$ cat config.mk
export PLATFORM = asap7
export DESIGN_NAME = muon_decay_sequencer
export DESIGN_NICKNAME = d
export VERILOG_FILES = /design/src/rtl/muon_pkg.sv /design/src/rtl/event_fifo.sv /design/src/rtl/muon_decay_sequencer.sv
export SDC_FILE = /design/constraint.sdc
export NUM_CORES = 1
export LEC_CHECK = 0
export BUFFER_PORTS_ARGS = -buffer_cell BUFx2_ASAP7_75t_R
export CAP_MARGIN = 20
export CORE_ASPECT_RATIO = 1.5
export CORE_MARGIN = 2
export CORE_UTILIZATION = 30
export CORNER = WC
export DETAILED_ROUTE_END_ITERATION = 8
export GPL_ROUTABILITY_DRIVEN = 0
export PLACE_DENSITY_LB_ADDON = 0.1
export SYNTH_ARGS = -nofsm -noshare
export SYNTH_HDL_FRONTEND = slang
export SYNTH_HIERARCHICAL = 1
export SYNTH_MINIMUM_KEEP_SIZE = 0
export SYNTH_SLANG_ARGS = --single-unit
$ cat constraint.sdc
# times in ps, capacitances in fF
create_clock -name clk -period 930 [get_ports clk]
set_input_delay 279 -clock clk [delete_from_list [all_inputs] [get_ports clk]]
set_output_delay 279 -clock clk [all_outputs]
set_load 2 [all_outputs]
$ cat src/rtl/muon_pkg.sv
// muon_pkg: shared sequencer state encoding and counter widths.
package muon_pkg;
    typedef enum logic [1:0] {
        IDLE    = 2'd0,
        ARMED   = 2'd1,
        CAPTURE = 2'd2,
        DEAD    = 2'd3
    } state_t;
    localparam int EVW   = 32;
    localparam int DRW   = 16;
    localparam int DEADW = 16;
endpackage

$ cat src/rtl/event_fifo.sv
// event_fifo: first-word-fall-through event FIFO; a full FIFO still takes a push alongside a pop.
module event_fifo #(
    parameter int DEPTH = 16,
    parameter int DW    = 16
) (
    input  logic                     clk,
    input  logic                     rst,
    input  logic                     clr,
    input  logic                     push,
    input  logic                     pop,
    input  logic [DW-1:0]            wdata,
    output logic [DW-1:0]            rdata,
    output logic                     full,
    output logic                     empty,
    output logic [$clog2(DEPTH):0]   fill
);
    localparam int AW = $clog2(DEPTH);
    localparam int FW = AW + 1;
    logic [DW-1:0] mem_q [DEPTH];
    logic [AW-1:0] wp_q, rp_q;
    logic [FW-1:0] fill_q;
    logic          wr, rd;
    assign empty = fill_q == '0;
    assign full  = fill_q == FW'(DEPTH);
    assign rd    = pop && !empty;
    assign wr    = push && (!full || rd);
    assign fill  = fill_q;
    assign rdata = empty ? '0 : mem_q[rp_q];
    always_ff @(posedge clk or posedge rst) begin
        if (rst) begin
            wp_q   <= '0;
            rp_q   <= '0;
            fill_q <= '0;
        end else if (clr) begin
            wp_q   <= '0;
            rp_q   <= '0;
            fill_q <= '0;
        end else begin
            if (wr) wp_q <= wp_q + AW'(1);
            if (rd) rp_q <= rp_q + AW'(1);
            fill_q <= fill_q + FW'(wr) - FW'(rd);
        end
    end
    always_ff @(posedge clk) begin
        if (wr && !clr) mem_q[wp_q] <= wdata;
    end
endmodule

$ cat src/rtl/muon_decay_sequencer.sv
// muon_decay_sequencer: arms the trigger datapath, captures double-pulse delta times into a FIFO
// and enforces a post-event dead time.
module muon_decay_sequencer
    import muon_pkg::*;
#(
    parameter int DEPTH = 16,
    parameter int DW    = 16
) (
    input  logic                   clk,
    input  logic                   rst,
    input  logic                   enable,
    input  logic                   clear,
    input  logic [15:0]            dead_cycles,
    input  logic                   double_trig,
    input  logic [DW-1:0]          delta_time,
    output logic                   arm,
    output logic                   ev_valid,
    input  logic                   ev_ready,
    output logic [DW-1:0]          ev_data,
    output logic [$clog2(DEPTH):0] fill,
    output logic [31:0]            event_count,
    output logic [15:0]            drop_count
);
    state_t            state_q, state_d;
    logic              run_q, trig_q, arm_q;
    logic [DW-1:0]     lat_q;
    logic [DEADW-1:0]  dead_q;
    logic [EVW-1:0]    evc_q;
    logic [DRW-1:0]    drc_q;
    logic              full, empty, push, pop, acc, rise;
    assign rise        = double_trig && !trig_q;
    assign push        = state_q == CAPTURE && !clear;
    assign pop         = ev_ready && !empty;
    assign acc         = push && (!full || pop);
    assign arm         = arm_q;
    assign ev_valid    = !empty;
    assign event_count = evc_q;
    assign drop_count  = drc_q;
    // run_q holds the FSM in IDLE for the first edge after reset release
    always_comb begin
        state_d = !run_q ? IDLE :
                  state_q == IDLE    ? (enable ? ARMED : IDLE) :
                  state_q == ARMED   ? (!enable ? IDLE : rise ? CAPTURE : ARMED) :
                  state_q == CAPTURE ? DEAD :
                  dead_q > DEADW'(1) ? DEAD : enable ? ARMED : IDLE;
    end
    always_ff @(posedge clk or posedge rst) begin
        if (rst) begin
            state_q <= IDLE;
            run_q   <= 1'b0;
            trig_q  <= 1'b0;
            arm_q   <= 1'b0;
            lat_q   <= '0;
            dead_q  <= '0;
        end else begin
            state_q <= state_d;
            run_q   <= 1'b1;
            trig_q  <= double_trig;
            arm_q   <= state_d == ARMED;
            if (state_d == CAPTURE) lat_q <= delta_time;
            dead_q  <= state_q == CAPTURE ? dead_cycles :
                       dead_q != '0 ? dead_q - DEADW'(1) : dead_q;
        end
    end
    always_ff @(posedge clk or posedge rst) begin
        if (rst) begin
            evc_q <= '0;
            drc_q <= '0;
        end else if (clear) begin
            evc_q <= '0;
            drc_q <= '0;
        end else begin
            if (acc && evc_q != '1) evc_q <= evc_q + EVW'(1);
            if (push && !acc && drc_q != '1) drc_q <= drc_q + DRW'(1);
        end
    end
    event_fifo #(.DEPTH(DEPTH), .DW(DW)) u_fifo (
        .clk   (clk),
        .rst   (rst),
        .clr   (clear),
        .push  (push),
        .pop   (pop),
        .wdata (lat_q),
        .rdata (ev_data),
        .full  (full),
        .empty (empty),
        .fill  (fill)
    );
endmodule

==> results of run 1 <==
==> worst max path at each step <==
stage	start	end	slack [ps]	cells after the start
6_report	u_fifo/rp_q[1]$_DFFE_PP0P_	ev_data[3]	21	7
5_1_grt	u_fifo/rp_q[1]$_DFFE_PP0P_	ev_data[4]	1	7
2_1_floorplan	clear	u_fifo/fill[4]$_DFF_PP0_	118	13
3_3_place_gp	u_fifo/rp_q[1]$_DFFE_PP0P_	ev_data[11]	140	7
4_1_cts	u_fifo/rp_q[1]$_DFFE_PP0P_	ev_data[6]	0.8	7
3_5_place_dp	u_fifo/rp_q[1]$_DFFE_PP0P_	ev_data[11]	135	7
==> synth_stat cells, drive strengths merged (27+ instances only) <==
library cell,instances
DFFASRHQN,98
INV,359
OA21,37
AO21,307
NAND2,153
AND3,204
DFFHQN,256
AND2,27
AOI21,115
OA211,139
BUF,187
OR3,95
==> what timing repair did <==
item,CTS,global route
endpoints found under the setup margin,16,16
resized for setup,9,3
setup buffers,0,2
hold buffers,0,0
==> worst reg2reg max path, stage delays in order (launching register included) <==
cell and delay [ps]:
DFFASRHQNx1 125, AND5x2 113, INVx1 39, AND2x2 47, NOR2x1 52, AOI211x1 112, NAND2x1 160, AO21x1 64
==> cell families after synthesis <==
family	count (synthesis)
DFF	354
buffers and inverters	546
adders and majority gates	1
AOI/OAI and AO/OA	658
other	2
xor gates and xnor gates	10
and+or+nand+nor	582
==> sequential cells by signal, indices dropped and copies added (netlist names) <==
register and count:
u_fifo/rp_q 4, run_q 1, event_count 32, arm 1, trig_q 1, dead_q 16
lat_q 16, u_fifo/fill 5, drop_count 16, u_fifo/wp_q 4, state_q 2, u_fifo/mem_q 256
==> power breakdown <==
part           internal, W  switching (W)  total (W)
clock network     0.000154       0.000133   0.000287
logic            0.0000330      0.0000495  0.0000851
registers         0.000343      0.0000111   0.000355
==> metal layers <==
metal  part of all wire [%]  wire, um  track usage (%)  vias up
M7                        0         0                0        -
M6                        0         0                0        0
M5                      1.2        88            0.919        0
M4                      7.3       531             1.73       62
M3                       51      3740             15.9      821
M2                       40      2930             16.8    11000
M1                        -         -                -     7374
==> stage by stage <==
step	std cells	hold slack (ps)
global placement	2509	91.5
finish	2551	88.3
global route	2551	93.8
detailed placement	2509	91.8
floorplan	2250	85.5
CTS	2549	90.8
==> layout make-up <==
class / instances / area [sq um] / share of cell area [%]
Clock buffer: 33 / 8.60 / 2.99
Tie cell: 99 / 4.33 / 1.51
Clock inverter: 7 / 0.612 / 0.213
Inverter: 359 / 15.8 / 5.50
Multi-Input combinational cell: 1251 / 124 / 43.2
Tap cell: 270 / 7.87 / 2.74
Sequential cell: 354 / 112 / 38.9
Timing Repair Buffer: 178 / 14.4 / 5.00
==> cell usage in the layout (no fill, tap or decap), types with 5 or more instances in the layout <==
cell type    instances
OR2x2               11
OA21x2              37
BUFx5                6
XNOR2x2              9
TIEHIx1             99
OA211x2            139
NAND2x1            153
BUFx6f               8
INVx1              355
AND3x1             204
BUFx3               16
AOI21x1            115
NOR2x1              22
AND2x2              27
AND4x1              14
OAI21x1             18
AO33x2              16
BUFx16f             20
OR4x1               23
OR5x1               10
DFFASRHQNx1         98
AO21x1             307
BUFx2              148
AOI211x1            10
OR3x1               95
NOR3x1               5
DFFHQNx1           256
AND5x1               9
==> summary.md, run 1 <==
| Metric | Value |
|---|---|
| Status | `finished clean` |
| Final instance area | `287 sq um` |
| Drt first pass iters | `4` |
| Compound-Gate Fraction of Synth Area | `~26%` |
| IO buf count | `~110` |
| Area growth from synthesis to layout | `6.57%` |
| Fillers | `between 4000 and 5000` |
| Max Slew Vio Count | `0` |
| Largest net degree at the start of global routing | `67` |
| Setup CP Type | `flip-flop to primary output` |
| CTS tree | `built` |
| Main combinational cell family by area after synthesis | `compound AO/OA/AOI/OAI gates` |
| Yosys cell types | `41` |
| Chip height | `just over 40 um` |
| Slowest-stage cell, CP | `DFFASRHQNx1` |
| Vias | `19200` |
| Worst EP arrival | `~630 ps` |
| H-tree depth | `1` |
| Relative slew margins | `between 10% and 20%` |
| Row cnt | `between 100 and 150` |
| Critical Path Fanout Max | `39` |
| Die Width | `between 20 and 30 um` |
| Initial Util | `30.3%` |
| Cell taking the most area after synthesis | `DFFHQNx1` |
| Core Box Area | `roughly 900 sq um` |
| Via/cell ratio | `about 7.5` |
| Die Area | `~1200 sq um` |
| Pwr Density | `between 2000 and 3000 nW/um^2` |
| Hpwl dp | `4990 um` |
| Final setup violating endpoints | `0` |
| Final setup TNS | `0 ps` |
| Final hold viol count | `0` |
| Post-Syn Area | `between 200 and 300 sq um` |
| Worst R2R Path Depth | `7` |
| Crit-path max cell delay | `approximately 100 ps` |
| DP Area | `around 280 sq um` |
| FF-to-FF End | `u_fifo/mem_q[1][2]$_DFFE_PP_` |
| Top cells by area, synth | `DFFHQNx1 (28%), DFFASRHQNx1 (14%), AO21x1 (10%), AND3x1 (6.6%), OA211x2 (6.0%)` |
| Worst Hold Launch | `run_q$_DFF_PP0_` |
| Pwr Total | `between 0.0007 and 0.0008 W` |
| Nature of the critical path endpoint | `primary output` |
| CP top delay family | `buffers and inverters` |
| Worst-Margin Slew | `271 ps` |
| Worst path required time | `~650 ps` |
| Yosys warns | `33` |
| Crit Reg-Reg Startpoint | `u_fifo/fill[0]$_DFF_PP0_` |
| Post-synthesis adder-cell area fraction | `less than 1%` |
| Max-cap violations | `0` |
| Hold Crit Class | `flip-flop to flip-flop` |
| Critical path, cell by cell | `BUFx6f > BUFx10 > NAND2x1 > OA211x2 > OR3x1 > AO33x2 > BUFx2` |
| Post-synthesis simple-gate area fraction | `between 10% and 20%` |
| Worst-skew pair later-pin latency | `between 100 and 150 ps` |
| Max Freq | `roughly 1100 MHz` |
| VDD IR max | `~1.1 mV` |
| Leakage | `3740 nW` |
| DRC viols | `0` |
| Fin crit period | `roughly 900 ps` |
| Iteration-0 DRC Markers | `414` |
| Mapped Cells | `between 2000 and 2500` |
| # IOs | `around 110` |
| RSZ-0062 raised after global routing | `no` |
| Root buf cell | `BUFx8` |
| Xor/xnor share of the synthesized area | `less than 1%` |
| Max Root-Sink Buffers | `3` |
| Register area share after synthesis | `slightly above 40%` |
| Post-place setup slack | `about 140 ps` |
| Clk_skew | `between 10 and 15 ps` |
| Layout cell share with drive strength beyond 1 | `between 20% and 30%` |
| First-pass GRT wire length | `roughly 11000 um` |
| Setup slack, reg-to-reg | `190 ps` |
| CP bufs+invs | `3` |
| CTS sink cnt | `354` |
| Hold Path Sink | `state_q[0]$_DFF_PP0_` |
| Register bit total from synthesis | `about 350` |
| Avg Inst Size Synth | `0.125 sq um` |
| Hold path cells | `1` |
| Vias in the first global route | `17300` |
| Total global-route track usage | `under 10%` |
| Clock-pin slew on the worst setup and hold paths | `between 20 and 25 ps` |
| Post-DRT Antenna Nets | `0` |
| Final WL | `7290 um` |
| Main synth FF type | `DFFHQNx1` |
| Tcrit/Tclk final | `97.7%` |
| Async set-or-reset flop fraction in the synthesized netlist | `between 20% and 30%` |
| Congestion Overflow GR | `0` |
| Final nets | `about 2300` |
| Setup WS post-layout | `21.2 ps` |
| Drt wl/cell | `~2.9 um` |
| Synth top area share | `between 20% and 30%` |
| Crit path launch type | `flip-flop` |
| Finished Core Util | `roughly 32%` |
| Ant diodes | `0` |
| CTS Buf Count | `22` |
Note: power is estimated with default switching activity, not from simulation.
==> run 2: changes to the inputs <==
- CELL_PAD_IN_SITES_DETAIL_PLACEMENT: unset -> 0
- CELL_PAD_IN_SITES_GLOBAL_PLACEMENT: unset -> 2
- clock period: 930 -> 1020 ps (I/O delays scaled with it)
==> summary.md, run 2 (synthesis gave the netlist of run 1 again) <==
| Metric | Value |
|---|---|
| Die Area | `between 1000 and 1500 sq um` |
| CTS Hold Bufs | `0` |
| Worst R2R Path Depth | `8` |
| Min Hold Slack | `~91 ps` |
| Switch share | `~27%` |
| Critical path origin | `u_fifo/fill[1]$_DFF_PP0_` |
| Finished Core Util | `roughly a third` |
| Total global-route track usage | `roughly 7.7%` |
| Worst path required time | `slightly above 700 ps` |
| Largest net degree at the start of global routing | `between 70 and 80` |
| Final nets | `~2300` |
| Row cnt | `135` |
| Core Box Area | `890 sq um` |
| Tcrit/Tclk final | `96.8%` |
| Cell internal pwr | `~0.00048 W` |
| Most common cell after layout, fill and taps aside | `INVx1` |
| Leakage | `around 3600 nW` |
| Layout cell share with drive strength beyond 1 | `around a fifth` |
| Switching power total | `~0.00018 W` |
| First-pass GRT wire length | `about 11000 um` |
| Hold Crit Class | `flip-flop to flip-flop` |
| CTS tree | `built` |
| Iteration-0 DRC Markers | `about 380` |
| Via/cell ratio | `7.60` |
| Max Slew Vio Count | `0` |
| Ant diodes | `0` |
| Drt first pass iters | `5` |
| IO buf count | `between 100 and 150` |
| Final setup TNS | `0 ps` |
| Die Width | `between 20 and 30 um` |
| Post-DRT Antenna Nets | `0` |
| Crit Reg-Reg Startpoint | `u_fifo/fill[1]$_DFF_PP0_` |
| Crit path launch type | `flip-flop` |
| Final instance area | `285 sq um` |
| Clock Power Share | `38.6%` |
| # IOs | `about 110` |
| Pwr Density | `~2300 nW/um^2` |
| Setup slack, reg-to-reg | `164 ps` |
| Final hold viol count | `0` |
| Max Root-Sink Buffers | `3` |
| Hold path cells | `1` |
| Reg power frac | `just under 50%` |
| VDD IR max | `between 0.9 and 1 mV` |
| Initial Util | `a little under a third` |
| Clock-pin slew on the worst setup and hold paths | `between 20 and 25 ps` |
| Chip height | `~40 um` |
| Final WL | `~7700 um` |
| FF-to-FF End | `u_fifo/mem_q[10][3]$_DFFE_PP_` |
| RSZ-0062 raised after global routing | `no` |
| CP endpoint | `ev_data[13]` |
| Gate power share | `12.0%` |
| DRC viols | `0` |
| Nature of the critical path endpoint | `primary output` |
| Vias in the first global route | `17000` |
| Hpwl dp | `between 5000 and 6000 um` |
| Fin crit period | `approximately 1000 ps` |
| Congestion Overflow GR | `0` |
| Final setup violating endpoints | `0` |
| Most frequent cells in the layout | `INVx1 (355), AO21x1 (307), DFFHQNx1 (256)` |
| Clk_skew | `13.9 ps` |
| Status | `finished clean` |
| Worst-Margin Slew | `between 200 and 300 ps` |
| CTS sink cnt | `between 300 and 400` |
| CTS Buf Count | `22` |
| Area growth from synthesis to layout | `5.51%` |
| Max Freq | `1010 MHz` |
| DP Area | `276 sq um` |
| Root buf cell | `BUFx8` |
| Max-cap violations | `0` |
| Worst-skew pair later-pin latency | `approximately 140 ps` |
| H-tree depth | `1` |
| Worst EP arrival | `between 600 and 700 ps` |
| Setup CP Type | `flip-flop to primary output` |
| Critical Path Fanout Max | `16` |
| Relative slew margins | `15.7%` |
| Largest reg by FF count | `u_fifo/mem_q` |
| Vias | `just under 20000` |
| Fin cells | `approximately 2500` |
| Drt wl/cell | `3.05 um` |
| Placed cell count | `2495` |
| Max reg flops | `256` |
run 2: cell count changes in the layout (fill, tap and decap cells not counted), sizes merged:
| cell | before | now |
|---|---|---|
| BUF | 211 | 196 |
| INV | 366 | 363 |
run 2: repair_timing:
item,4_1_cts,5_1_grt
resized for setup,0,1
hold endpoints to repair,0,0
setup endpoints to repair,0,1
setup buffers,0,0
run 2: how the worst min path moves through the flow:
stage / start / end / slack [ps]
4_1_cts: run_q$_DFF_PP0_ / state_q[1]$_DFF_PP0_ / 90
3_3_place_gp: run_q$_DFF_PP0_ / state_q[1]$_DFF_PP0_ / 87
6_report: run_q$_DFF_PP0_ / state_q[1]$_DFF_PP0_ / 91
2_1_floorplan: run_q$_DFF_PP0_ / state_q[1]$_DFF_PP0_ / 85
3_5_place_dp: run_q$_DFF_PP0_ / state_q[1]$_DFF_PP0_ / 90
5_1_grt: run_q$_DFF_PP0_ / state_q[1]$_DFF_PP0_ / 94
run 2: critical path, cell delays in order, from the launching register on:
cell and delay [ps]:
DFFASRHQNx1 139, AND5x1 145, NOR2x1 114, AO33x2 99
BUFx2 39
run 2: routing by layer:
metal	global-route usage, %	up-vias	wire, um
M6	0	0	0
M5	1.06	0	112
M3	16.6	805	3930
M7	0	-	0
M1	-	7340	-
M4	2.11	70	567
M2	17.4	11000	3110
run 2: per-stage QoR:
stage / setup slack [ps] / total power [W]
floorplan: 181 / 0.000397
global placement: 171 / 0.000413
detailed placement: 165 / 0.000413
CTS: 24.9 / 0.000662
global route: 2.65 / 0.000675
finish: 32.4 / 0.000655
run 2: power by group through the flow:
stage | combinational [W] | clock, W | sequential (W)
after floorplan | 0.0000656 | 0 | 0.000332
after CTS | 0.0000799 | 0.000258 | 0.000324
after global routing | 0.0000837 | 0.000267 | 0.000324
after detailed placement | 0.0000797 | 0 | 0.000333
final | 0.0000785 | 0.000253 | 0.000324
after global placement | 0.0000796 | 0 | 0.000333
run 2: layout make-up:
cell class	instances	area [sq um]
Clock buffer	34	8.24
Sequential cell	354	112
Inverter	359	15.8
Timing Repair Buffer	162	12.4
Clock inverter	4	0.350
Tie cell	99	4.33
Multi-Input combinational cell	1251	124
Fill cell	4293	605
Tap cell	270	7.87
